===== config.mk =====
export PLATFORM = ihp-sg13g2
export DESIGN_NAME = ex_operand_stage
export DESIGN_NICKNAME = d
export VERILOG_FILES = /design/src/rtl/ex_operand_stage.sv
export SDC_FILE = /design/constraint.sdc
export NUM_CORES = 1
export LEC_CHECK = 0
export ABC_AREA = 1
export BUFFER_PORTS_ARGS = -buffer_cell sg13g2_buf_2
export CELL_PAD_IN_SITES_DETAIL_PLACEMENT = 1
export CELL_PAD_IN_SITES_GLOBAL_PLACEMENT = 2
export CORE_MARGIN = 18
export CORE_UTILIZATION = 34
export DETAILED_ROUTE_END_ITERATION = 16
export GPL_TIMING_DRIVEN = 0
export PLACE_DENSITY = 0.95
export SYNTH_ARGS = -nofsm -noshare
export SYNTH_HDL_FRONTEND = slang
export SYNTH_SLANG_ARGS = --single-unit

===== constraint.sdc =====
create_clock -name clk -period 3.4 [get_ports clk]
set_input_delay 0 -clock clk [delete_from_list [all_inputs] [get_ports clk]]
set_output_delay 0 -clock clk [all_outputs]
set_load 0.005 [all_outputs]

===== src/rtl/ex_operand_stage.sv =====
// ID/EX pipeline register and ALU operand selector with EX/MEM and MEM/WB forwarding.
// Defining LOAD_USE_DETECT_EN enables load-use hazard detection and automatic bubble insertion.
module ex_operand_stage #(
  parameter int         DW        = 16,
  parameter int         RW        = 4,
  parameter logic [3:0] BUBBLE_OP = 4'hF
) (
  input  logic          clk,
  input  logic          rst,
  input  logic          stall,
  input  logic          flush,
  input  logic          id_valid,
  input  logic [3:0]    id_opcode,
  input  logic [RW-1:0] id_rs,
  input  logic [RW-1:0] id_rt,
  input  logic [RW-1:0] id_rd,
  input  logic          id_wr_en,
  input  logic [DW-1:0] id_rs_data,
  input  logic [DW-1:0] id_rt_data,
  input  logic [DW-1:0] id_imm,
  input  logic          id_use_imm,
  input  logic [DW-1:0] id_pc_next,
  input  logic          exmem_wr_en,
  input  logic [RW-1:0] exmem_rd,
  input  logic [DW-1:0] exmem_result,
  input  logic          memwb_wr_en,
  input  logic [RW-1:0] memwb_rd,
  input  logic [DW-1:0] memwb_result,
  output logic          ex_valid,
  output logic [3:0]    ex_opcode,
  output logic [DW-1:0] alu_in1,
  output logic [DW-1:0] alu_in2,
  output logic [DW-1:0] ex_store_data,
  output logic [RW-1:0] ex_rd,
  output logic          ex_wr_en,
  output logic          load_use_stall
);

  localparam logic [3:0] OP_LW  = 4'b1000;
  localparam logic [3:0] OP_SW  = 4'b1001;
  localparam logic [3:0] OP_PCS = 4'b1110;

  logic          valid_q;
  logic [3:0]    opcode_q;
  logic [RW-1:0] rs_q, rt_q, rd_q;
  logic          wr_en_q;
  logic [DW-1:0] rs_data_q, rt_data_q, imm_q, pc_next_q;
  logic          use_imm_q;

  logic [DW-1:0] fwd_rs, fwd_rt;

  always_ff @(posedge clk or posedge rst) begin
    if (rst) begin
      valid_q   <= 1'b0;
      opcode_q  <= BUBBLE_OP;
      rs_q      <= '0;
      rt_q      <= '0;
      rd_q      <= '0;
      wr_en_q   <= 1'b0;
      rs_data_q <= '0;
      rt_data_q <= '0;
      imm_q     <= '0;
      use_imm_q <= 1'b0;
      pc_next_q <= '0;
    end else if (flush || (!stall && (!id_valid || load_use_stall))) begin
      valid_q   <= 1'b0;
      opcode_q  <= BUBBLE_OP;
      rs_q      <= '0;
      rt_q      <= '0;
      rd_q      <= '0;
      wr_en_q   <= 1'b0;
      rs_data_q <= '0;
      rt_data_q <= '0;
      imm_q     <= '0;
      use_imm_q <= 1'b0;
      pc_next_q <= '0;
    end else if (!stall) begin
      valid_q   <= 1'b1;
      opcode_q  <= id_opcode;
      rs_q      <= id_rs;
      rt_q      <= id_rt;
      rd_q      <= id_rd;
      wr_en_q   <= id_wr_en;
      rs_data_q <= id_rs_data;
      rt_data_q <= id_rt_data;
      imm_q     <= id_imm;
      use_imm_q <= id_use_imm;
      pc_next_q <= id_pc_next;
    end
  end

  // The youngest in-flight producer wins; R0 is hardwired to zero regardless of writers.
  function automatic logic [DW-1:0] fwd(input logic [RW-1:0] src, input logic [DW-1:0] rf);
    if (src == '0)                          return '0;
    else if (exmem_wr_en && exmem_rd == src) return exmem_result;
    else if (memwb_wr_en && memwb_rd == src) return memwb_result;
    else                                     return rf;
  endfunction

  always_comb begin
    fwd_rs        = fwd(rs_q, rs_data_q);
    fwd_rt        = fwd(rt_q, rt_data_q);
    ex_valid      = valid_q;
    ex_opcode     = valid_q ? opcode_q : BUBBLE_OP;
    ex_rd         = rd_q;
    ex_wr_en      = valid_q & wr_en_q;
    ex_store_data = fwd_rt;
    alu_in1       = '0;
    alu_in2       = '0;
    if (valid_q) begin
      alu_in1 = (opcode_q == OP_PCS) ? pc_next_q : fwd_rs;
      alu_in2 = use_imm_q ? imm_q : fwd_rt;
    end
  end

`ifdef LOAD_USE_DETECT_EN
  // SW reads rt as store data even though Input2 carries the immediate.
  assign load_use_stall = ex_valid && (ex_opcode == OP_LW) && ex_wr_en && (ex_rd != '0) &&
                          id_valid && ((ex_rd == id_rs) ||
                                       (!id_use_imm && ex_rd == id_rt) ||
                                       (id_opcode == OP_SW && ex_rd == id_rt));
`else
  assign load_use_stall = 1'b0;
`endif

endmodule


==> summary.md, run 1 <==
| Metric | Value |
|---|---|
| Vias in the first global route | 6653 |
| Drt drc | 0 |
| Die area | 41100 sq um |
| Gr ovfl total | 0 |
| Io pins | 188 |
| Max clock buf depth | 2 |
| Final Setup Violations | 0 |
| Final min period | 1.73 ns |
| Syn nets | 833 |
| Final setup TNS | 0 ns |
| Placer Congestion | 0.518 |
| Reg clk slew, reported paths | 0.03 ns |
| Number of synthesized register bits | 83 |
| Largest cells by area after synthesis | dfrbpq_1 43%, nand3_1 14%, o21ai_1 9.8% |
| CP startpoint | opcode_q[0]$_DFFE_PP1P_ |
| Antenna diodes | 0 |
| Failing checks | fanout limit |
| Worst slew margin | 0.833 |
| Root buffer cell | buf_8 |
| Min Hold Slack | 0.0283 ns |
| Max Transition Viols Final | 0 |
| Maxcap violations | 0 |
| Warnings from Yosys | 1 |
| Slew @ Worst Pin | 0.419 ns |
| DR WL/cell | 31.7 um |
| GRT Total Usage | 0.110 |
| Die Ht | 203 um |
| Initial antenna violation count | 0 |
| Tap Cells | 0 |
| Layout area overhead | 45.9% |
| Clk_skew | 0 ns |
| Post-route cell area | 13800 sq um |
| Post-synthesis sequential area ratio | 0.431 |
| Ratio of cells with drive above 1 in the final layout | 0.252 |
| Synthesized instance count | 704 |
| Top cell type's share of synthesized area | 0.431 |
| RSZ-0062 raised after global routing | no |
| Initial Util | 0.350 |
| Critical path endpoint | alu_in1[12] |
| CP required | 3.40 ns |
| Setup CP Type | reg2out |
| Nets | 1183 |
| CTS tree | done |
| Number of H-tree levels | 4 |
| Startpoint Class | flip-flop |
| Hold Violations, Final | 0 |
| Leakage | 825 nW |
| Largest net degree at the start of global routing | 17 |
| Worst-skew pair later-pin latency | 0.30 ns |
| Post-route ant nets | 0 |
| Die Width | 203 um |
| Max-fanout violation count | 1 |
| CTS Buf Count | 17 |
| R2R depth | 3 |
| Synth Area per Inst | 13.4 sq um |
| Via count | 6050 |
| Row count | 43 |
| Fmax | 0.577 GHz |
| CTS Sinks | 83 |
| Initial DRC Count | 330 |
| Yosys top cell by area | dfrbpq_1 |
| Status | finished, violations left |
| Worst r2r src | opcode_q[3]$_DFFE_PP1P_ |
| Port bufs | 186 |
| Critical path capture point type | output pin |
| PwrDens | 204 nW/um^2 |
| Detailed placer's ending HPWL | 26.9 mm |
| Max VDD drop | 11.0 mV |
| Distinct cells, synth | 28 |
| WL final | 33.8 mm |
| Setup ws final | 1.67 ns |
| Placed inst area | 11600 sq um |
| Design Power | 2.81 mW |
| Hold crit path type | in2reg |
| Core ar. | 27000 sq um |
| RR Endpoint | opcode_q[3]$_DFFE_PP1P_ |
| Worst R2R Setup Slack | 2.58 ns |
| Post-CTS sizing | 0 |
| Drt via density | 5.68 |
| Worst Path Arrival | 1.73 ns |
| Setup WS pre-CTS | 1.98 ns |
| Drt first pass iters | 4 |
| Crit share post-route | 0.509 |
| First-pass GRT wire length | 49.8 mm |
| Syn Std Cell Area | 9440 sq um |
| CP Max Fanout | 8 |
[cells by family after synthesis]
family / after synthesis / synth area share
AND/OR/NAND/NOR: 275 / 0.253
buffers and inverters: 172 / 0.140
AO/OA/AOI/OAI: 167 / 0.166
flip-flops: 83 / 0.431
XOR/XNOR: 6 / 0.00923
other: 1 / 0.000769
[how the worst min path moves through the flow]
stage | start | endpoint | cells past startpoint
finish | flush | rt_data_q[15]$_DFFE_PP0P_ | 5
CTS | flush | rt_data_q[15]$_DFFE_PP0P_ | 5
floorplan | stall | opcode_q[1]$_DFFE_PP1P_ | 1
global placement | id_rd[2] | ex_rd[2]$_DFFE_PP0P_ | 3
detailed placement | id_pc_next[6] | pc_next_q[6]$_DFFE_PP0P_ | 3
global route | flush | rt_data_q[15]$_DFFE_PP0P_ | 5
[metal layers]
metal   vias up  GRT usage  routed length, um  share of wire
Metal4        0    0.00593               1170          0.035
Metal5        -          0                  0              0
Metal2     2855      0.292              18700           0.55
Metal3      106      0.158              13900           0.41
Metal1     3089          -                  -              -
[cell type report]
| class | count | area [sq um] |
|---|---|---|
| buffer | 52 | 651 |
| clock buffer | 17 | 749 |
| clock inverter | 13 | 70.8 |
| fill | 1937 | 13200 |
| inverter | 120 | 668 |
| multi-input combinational | 448 | 4050 |
| sequential | 83 | 4070 |
| tie | 1 | 7.26 |
| timing repair buffer | 331 | 3510 |
[cell usage after synthesis]
| master | n |
|---|---|
| a21oi_1 | 54 |
| a21oi_2 | 10 |
| a22oi_1 | 1 |
| buf_1 | 21 |
| buf_2 | 11 |
| buf_4 | 7 |
| buf_8 | 12 |
| dfrbpq_1 | 83 |
| dlygate4sd2_1 | 1 |
| inv_1 | 114 |
| inv_2 | 5 |
| inv_4 | 1 |
| nand2_1 | 88 |
| nand2_2 | 12 |
| nand2b_1 | 7 |
| nand3_1 | 147 |
| nand3b_1 | 1 |
| nand4_1 | 1 |
| nor2_1 | 7 |
| nor2_2 | 3 |
| nor2b_1 | 4 |
| nor2b_2 | 2 |
| nor3_1 | 1 |
| nor4_2 | 2 |
| o21ai_1 | 102 |
| tielo | 1 |
| xnor2_1 | 3 |
| xor2_1 | 3 |
[sequential cells by signal, summed over array words and instances, names as in the netlist]
name and flops:
rs_data_q 16, imm_q 16, ex_valid 1, rt_data_q 16, use_imm_q 1, rt_q 4, pc_next_q 16, wr_en_q 1
rs_q 4, opcode_q 4, ex_rd 4
[cells in the final DEF (no fill, tap or decap), types with 2 or more instances in the layout]
| master | n |
|---|---|
| nor4_2 | 2 |
| nand3_1 | 147 |
| nor2b_1 | 4 |
| nor2b_2 | 2 |
| o21ai_1 | 102 |
| dlygate4sd3_1 | 85 |
| nor2_2 | 3 |
| nor2_1 | 7 |
| buf_1 | 81 |
| xor2_1 | 3 |
| inv_2 | 5 |
| xnor2_1 | 3 |
| nand2_1 | 88 |
| buf_16 | 16 |
| nand2_2 | 12 |
| a21oi_2 | 10 |
| buf_2 | 197 |
| nand2b_1 | 7 |
| buf_4 | 7 |
| buf_8 | 13 |
| dfrbpq_1 | 83 |
| inv_1 | 127 |
| a21oi_1 | 54 |
[where the power goes]
group / total (mW) / switching, mW / internal (mW)
sequential: 1.38 / 0.0151 / 1.37
combinational: 0.364 / 0.189 / 0.175
clock: 1.06 / 0.346 / 0.716
[what timing repair did]
| action | CTS | global route |
|---|---|---|
| hold buffers | 85 | 0 |
| setup buffers | 0 | 0 |
| endpoints found under the hold margin | 82 | 0 |
[per-stage QoR]
step,utilization,std cells
2_1_floorplan,-,704
3_3_place_gp,0.412,890
3_5_place_dp,0.428,950
4_1_cts,0.510,1065
5_1_grt,0.510,1065
6_report,0.510,1065
[worst max-delay path: stages, from the launching register on]
cell and delay (ns):
dfrbpq_1 0.19, inv_1 0.06, nor4_2 0.34, nand2b_1 0.17, buf_4 0.13, buf_8 0.08
buf_1 0.14, a21oi_1 0.07, nand2_1 0.07, a21oi_1 0.08, buf_2 0.09
Note: power is estimated with default switching activity, not from simulation.
==> inputs of run 2 (changes only) <==
Settings changed: CORE_UTILIZATION 34 to 31, PLACE_DENSITY 0.95 to 0.92.
Clock period 3.4 ns to 1.6 ns, I/O delays scaled along.
==> summary.md, run 2 (synthesis results as in run 1) <==
| Metric | Value |
|---|---|
| Drt via density | 5.74 |
| Detailed placer's ending HPWL | 27.6 mm |
| Most frequent cells in the layout | 204 x buf_2, 147 x nand3_1, 125 x inv_1, 102 x o21ai_1, 93 x buf_1 |
| Multi-input logic area | 4110 sq um |
| Root buffer cell | buf_8 |
| CP required | 1.60 ns |
| Largest net degree at the start of global routing | 17 |
| Row count | 45 |
| Ratio of cells with drive above 1 in the final layout | 0.280 |
| Fmax | 0.663 GHz |
| CTS Buf Count | 17 |
| Worst slew margin | 0.882 |
| Die Ht | 210 um |
| Startpoint Class | flip-flop |
| CTS Sinks | 83 |
| Max Transition Viols Final | 0 |
| Placed inst area | 11600 sq um |
| Max VDD drop | 5.43 mV |
| Port bufs | 186 |
| CP Max Fanout | 8 |
| Drt drc | 0 |
| WL final | 35.0 mm |
| Worst-skew pair later-pin latency | 0.30 ns |
| Hold crit path type | in2reg |
| Antenna diodes | 0 |
| Setup CP Type | reg2out |
| Initial DRC Count | 299 |
| RSZ-0062 raised after global routing | yes |
| Worst Path Arrival | 1.51 ns |
| Core ar. | 29600 sq um |
| FF/Latch Area | 4080 sq um |
| Via count | 6265 |
| Final min period | 1.51 ns |
| Crit share post-route | 0.942 |
| Max-fanout violation count | 1 |
| Drt first pass iters | 4 |
| Crit path largest cell delay | 0.20 ns |
| Setup WS pre-CTS | 0.165 ns |
| Placer Congestion | 0.524 |
| Post-route ant nets | 0 |
| # fillers | 2146 |
| CTS tree | done |
| Gr ovfl total | 0 |
| Critical path capture point type | output pin |
| Tap Cells | 0 |
| Commonest non-fill, non-tap cell in the layout | buf_2 |
| Final Setup Violations | 0 |
| Max clock buf depth | 2 |
| DR WL/cell | 32.0 um |
| Worst-path cell chain | inv_2, o21ai_1, nor2_1, nand3_1, buf_4, buf_4, buf_2, nand3_1, nand2_2, a21oi_1, buf_2 |
| Layout area overhead | 50.0% |
| Die Width | 210 um |
| Setup ws final | 0.0928 ns |
| Failing checks | fanout limit |
| Clk_skew | 0 ns |
| Nets | 1210 |
| Initial antenna violation count | 0 |
| Post-route cell area | 14200 sq um |
| Hold Violations, Final | 0 |
| WP buf/inv | 5 |
| Io pins | 188 |
| First-pass GRT wire length | 50.4 mm |
| Family with the most delay on the worst path | buffers and inverters |
| Maxcap violations | 0 |
| Die area | 44300 sq um |
| Leakage | 966 nW |
| Vias in the first global route | 6628 |
| Number of H-tree levels | 4 |
| Reg clk slew, reported paths | 0.03 ns |
| Status | finished, violations left |
| Critical Path Slowest Stage Cell | dfrbpq_2 |
| Slew @ Worst Pin | 0.296 ns |
| GRT Total Usage | 0.104 |
| PwrDens | 424 nW/um^2 |
| Initial Util | 0.318 |
-- run 2: cell count changes in the layout (fill, tap and decap cells not counted), moves of 2 or more --
cell | previous run | this run
dfrbpq_2 | 0 | 8
inv_1 | 127 | 125
dfrbpq_1 | 83 | 75
nand2_1 | 88 | 83
buf_8 | 13 | 17
buf_4 | 7 | 11
buf_2 | 197 | 204
a21oi_2 | 10 | 16
a21oi_1 | 54 | 48
buf_1 | 81 | 93
nand2_2 | 12 | 17
-- run 2: what timing repair did --
item,4_1_cts,5_1_grt
pin swaps,4,8
hold buffers,85,0
gates resized for setup,12,31
endpoints found under the hold margin,82,0
endpoints found under the setup margin,24,34
setup buffers,6,22
-- run 2: worst paths after layout --
kind	from	slack, ns	cells after the start	endpoint
setup / recovery	rs_q[0]$_DFFE_PP0P_	0.09	11	alu_in1[5]
hold / removal	flush	0.03	5	rt_q[3]$_DFFE_PP0P_
setup reg to reg	opcode_q[3]$_DFFE_PP1P_	0.73	3	opcode_q[3]$_DFFE_PP1P_
hold reg to reg	pc_next_q[12]$_DFFE_PP0P_	0.30	2	pc_next_q[12]$_DFFE_PP0P_
max in group asynchronous	rst	0.63	6	rs_q[0]$_DFFE_PP0P_
min in group asynchronous	rst	0.20	3	rt_data_q[4]$_DFFE_PP0P_
-- run 2: layout make-up --
type,count,area share
Multi-Input combinational cell,448,0.290
Sequential cell,83,0.288
Timing Repair Buffer,358,0.268
Clock buffer,17,0.0529
Inverter,120,0.0477
Buffer,52,0.0470
Clock inverter,13,0.00500
Tie cell,1,0.000513
-- run 2: power breakdown --
group | internal, mW | total [mW] | switching [mW]
Combinational | 0.399 | 0.817 | 0.418
Sequential | 2.91 | 2.94 | 0.0315
Clock | 1.52 | 2.25 | 0.729
-- run 2: tightest hold or removal path, delay by kind of cell --
| kind | cells | cell delay, ns |
|---|---|---|
| compound gates | 1 | 0.04 |
| buf+inv | 2 | 0.16 |
| simple gates | 2 | 0.09 |
-- run 2: layer usage --
layer   part of all wire  track usage  wire length [um]  vias to the layer above
Metal1                 -            -                 -                     3127
Metal2              0.53        0.266             18600                     2987
Metal4             0.043      0.00299              1500                        0
Metal3              0.43        0.159             14900                      151
Metal5                 0            0                 0                        -
-- run 2: per-stage QoR --
step | cells | power [mW] | util | setup TNS (ns) | hold WS, ns
4_1_cts | 1070 | 5.99 | 0.467 | 0 | 0.0190
2_1_floorplan | 704 | 3.28 | - | 0 | 0.0809
3_3_place_gp | 890 | 3.54 | 0.375 | 0 | 0.173
5_1_grt | 1092 | 6.20 | 0.478 | -0.163 | 0.0487
3_5_place_dp | 949 | 3.60 | 0.390 | 0 | 0.176
6_report | 1092 | 6.01 | 0.478 | 0 | 0.0298
==> inputs of run 3 (changes only) <==
Settings changed: CORE_ASPECT_RATIO set to 0.5, GPL_ROUTABILITY_DRIVEN set to 0.
==> summary.md, run 3 (synthesis results as in run 1) <==
| Metric | Value |
|---|---|
| Status | finished, violations left |
| Failing checks | fanout limit |
| FF/Latch Area | 4080 sq um |
| Die Width | 283 um |
| Hold Violations, Final | 0 |
| DR WL/cell | 31.3 um |
| Commonest non-fill, non-tap cell in the layout | buf_2 |
| Detailed placer's ending HPWL | 26.9 mm |
| Maxcap violations | 0 |
| Final cell count without fillers | 1098 |
| Reg power frac | 0.488 |
| Net Sw Frac | 0.197 |
| Largest net degree at the start of global routing | 17 |
| CP Max Fanout | 4 |
| Multi-input logic area | 4150 sq um |
| Max-fanout violation count | 1 |
| Worst-path cell chain | inv_2, o21ai_1, nor2_2, buf_1, nand2_2, buf_8, buf_1, nand2_1, nand3_1, nand2_2, a21oi_2, buf_2 |
| # placed instances | 949 |
| Ratio of cells with drive above 1 in the final layout | 0.285 |
| Io pins | 188 |
| Hold crit path type | in2reg |
| Antenna diodes | 0 |
| Drt via density | 5.81 |
| Number of H-tree levels | 4 |
| Cell internal pwr | 4.83 mW |
| Gr ovfl total | 0 |
| Worst Hold Endpoint | rt_data_q[15]$_DFFE_PP0P_ |
| R2R depth | 3 |
| Die Ht | 159 um |
| Max clock buf depth | 2 |
| Drt first pass iters | 4 |
| Max Transition Viols Final | 0 |
| Worst r2r src | opcode_q[2]$_DFFE_PP1P_ |
| Family with the most delay on the worst path | buffers and inverters |
| Crit path largest cell delay | 0.19 ns |
| Slew @ Worst Pin | 0.292 ns |
| Startpoint Class | flip-flop |
| Port bufs | 186 |
| Clk_skew | 0 ns |
| Drt drc | 0 |
| Tap Cells | 0 |
| CTS tree | done |
| Final min period | 1.53 ns |
| Critical Path Slowest Stage Cell | dfrbpq_2 |
| Worst R2R Setup Slack | 0.78 ns |
| Design Power | 6.02 mW |
| GRT Total Usage | 0.0979 |
| Max VDD drop | 4.71 mV |
| Initial Util | 0.317 |
| Critical path capture point type | output pin |
| Worst slew margin | 0.884 |
| Min Hold Slack | 0.0477 ns |
| WP buf/inv | 5 |
| Initial antenna violation count | 0 |
| Most frequent cells in the layout | 203 x buf_2, 147 x nand3_1, 125 x inv_1, 102 x o21ai_1, 100 x buf_1 |
| Logic pwr share | 0.138 |
| Initial DRC Count | 384 |
| WHS Path Cells | 5 |
| PwrDens | 422 nW/um^2 |
| Post-route ant nets | 0 |
| Root buffer cell | buf_8 |
| CTS Sinks | 83 |
| # fillers | 2190 |
| First-pass GRT wire length | 49.9 mm |
| Crit share post-route | 0.956 |
| Row count | 32 |
| Die area | 45100 sq um |
| Hold path startpoint | flush |
| Worst Path Arrival | 1.53 ns |
| Leakage | 951 nW |
| Clk pwr share | 0.374 |
| Setup CP Type | reg2out |
| Worst path depth | 12 |
| Vias in the first global route | 6573 |
| NetSw | 1.19 mW |
| RR Endpoint | opcode_q[2]$_DFFE_PP1P_ |
| CP required | 1.60 ns |
| WL final | 34.3 mm |
| Via count | 6384 |
| Reg clk slew, reported paths | 0.03 ns |
| Worst-skew pair later-pin latency | 0.29 ns |
| Nets | 1216 |
| CTS Buf Count | 17 |
| RSZ-0062 raised after global routing | yes |
| Fmax | 0.653 GHz |
| Core ar. | 29800 sq um |
| Final setup TNS | 0 ns |
| Layout area overhead | 51.2% |
| Final Setup Violations | 0 |
## run 3: changes by cell type in the layout (fill, tap and decap cells not counted)
cell,previous run,this run
nor2b_2,3,2
buf_2,204,203
buf_8,17,21
inv_2,6,5
a21oi_2,16,21
inv_4,2,3
nor2_2,3,4
nand2_1,83,80
nor2b_1,3,4
buf_4,11,7
nor2_1,7,6
a21oi_1,48,43
buf_1,93,100
nand2_2,17,20
## run 3: power by group through the flow
stage | Sequential (mW) | Clock, mW | Combinational, mW
floorplan | 2.95 | 0 | 0.331
global placement | 2.96 | 0 | 0.575
detailed placement | 2.96 | 0 | 0.636
CTS | 2.94 | 2.27 | 0.776
global route | 2.94 | 2.36 | 0.900
finish | 2.94 | 2.25 | 0.832
## run 3: tightest hold or removal path: cells and delay by family
kind,cells,cell delay (ns)
buffers and inverters,2,0.17
AO/OA/AOI/OAI,1,0.04
AND/OR/NAND/NOR,2,0.09
## run 3: cell type report
cell class | instances | area share
clock inverter | 13 | 0.00496
sequential | 83 | 0.286
multi-input combinational | 448 | 0.290
tie | 1 | 0.000508
timing repair buffer | 364 | 0.270
clock buffer | 17 | 0.0525
buffer | 52 | 0.0479
inverter | 120 | 0.0475
## run 3: what timing repair did
action                                  4_1_cts  5_1_grt
gates resized for setup                       9       50
gates cloned                                  0        0
setup buffers                                 7       27
hold buffers                                 85        0
hold endpoints to repair                     82        0
endpoints found under the setup margin       27       43
pin swaps                                     5       14
## run 3: per-layer routing
layer   part of all wire  up-vias  wire length [um]  track usage
Metal4             0.038        2              1290      0.00338
Metal2              0.58     3045             19800        0.266
Metal5           0.00096        -                33            0
Metal1                 -     3148                 -            -
Metal3              0.38      189             13200        0.137
## run 3: through the flow
step / setup WS, ns / area, sq um / utilization
2_1_floorplan: 0.666 / 9440 / -
3_3_place_gp: 0.236 / 11100 / 0.374
3_5_place_dp: 0.165 / 11600 / 0.388
4_1_cts: 0.0000557 / 13800 / 0.464
5_1_grt: -0.0321 / 14300 / 0.479
6_report: 0.0697 / 14300 / 0.479
## run 3: worst max path at each step
stage / startpoint / end
finish: rs_q[1]$_DFFE_PP0P_ / alu_in1[5]
global route: rt_q[2]$_DFFE_PP0P_ / alu_in2[6]
CTS: rt_q[0]$_DFFE_PP0P_ / alu_in2[12]
detailed placement: rt_q[3]$_DFFE_PP0P_ / alu_in2[12]
global placement: rst / rs_data_q[7]$_DFFE_PP0P_
floorplan: rst / ex_rd[0]$_DFFE_PP0P_
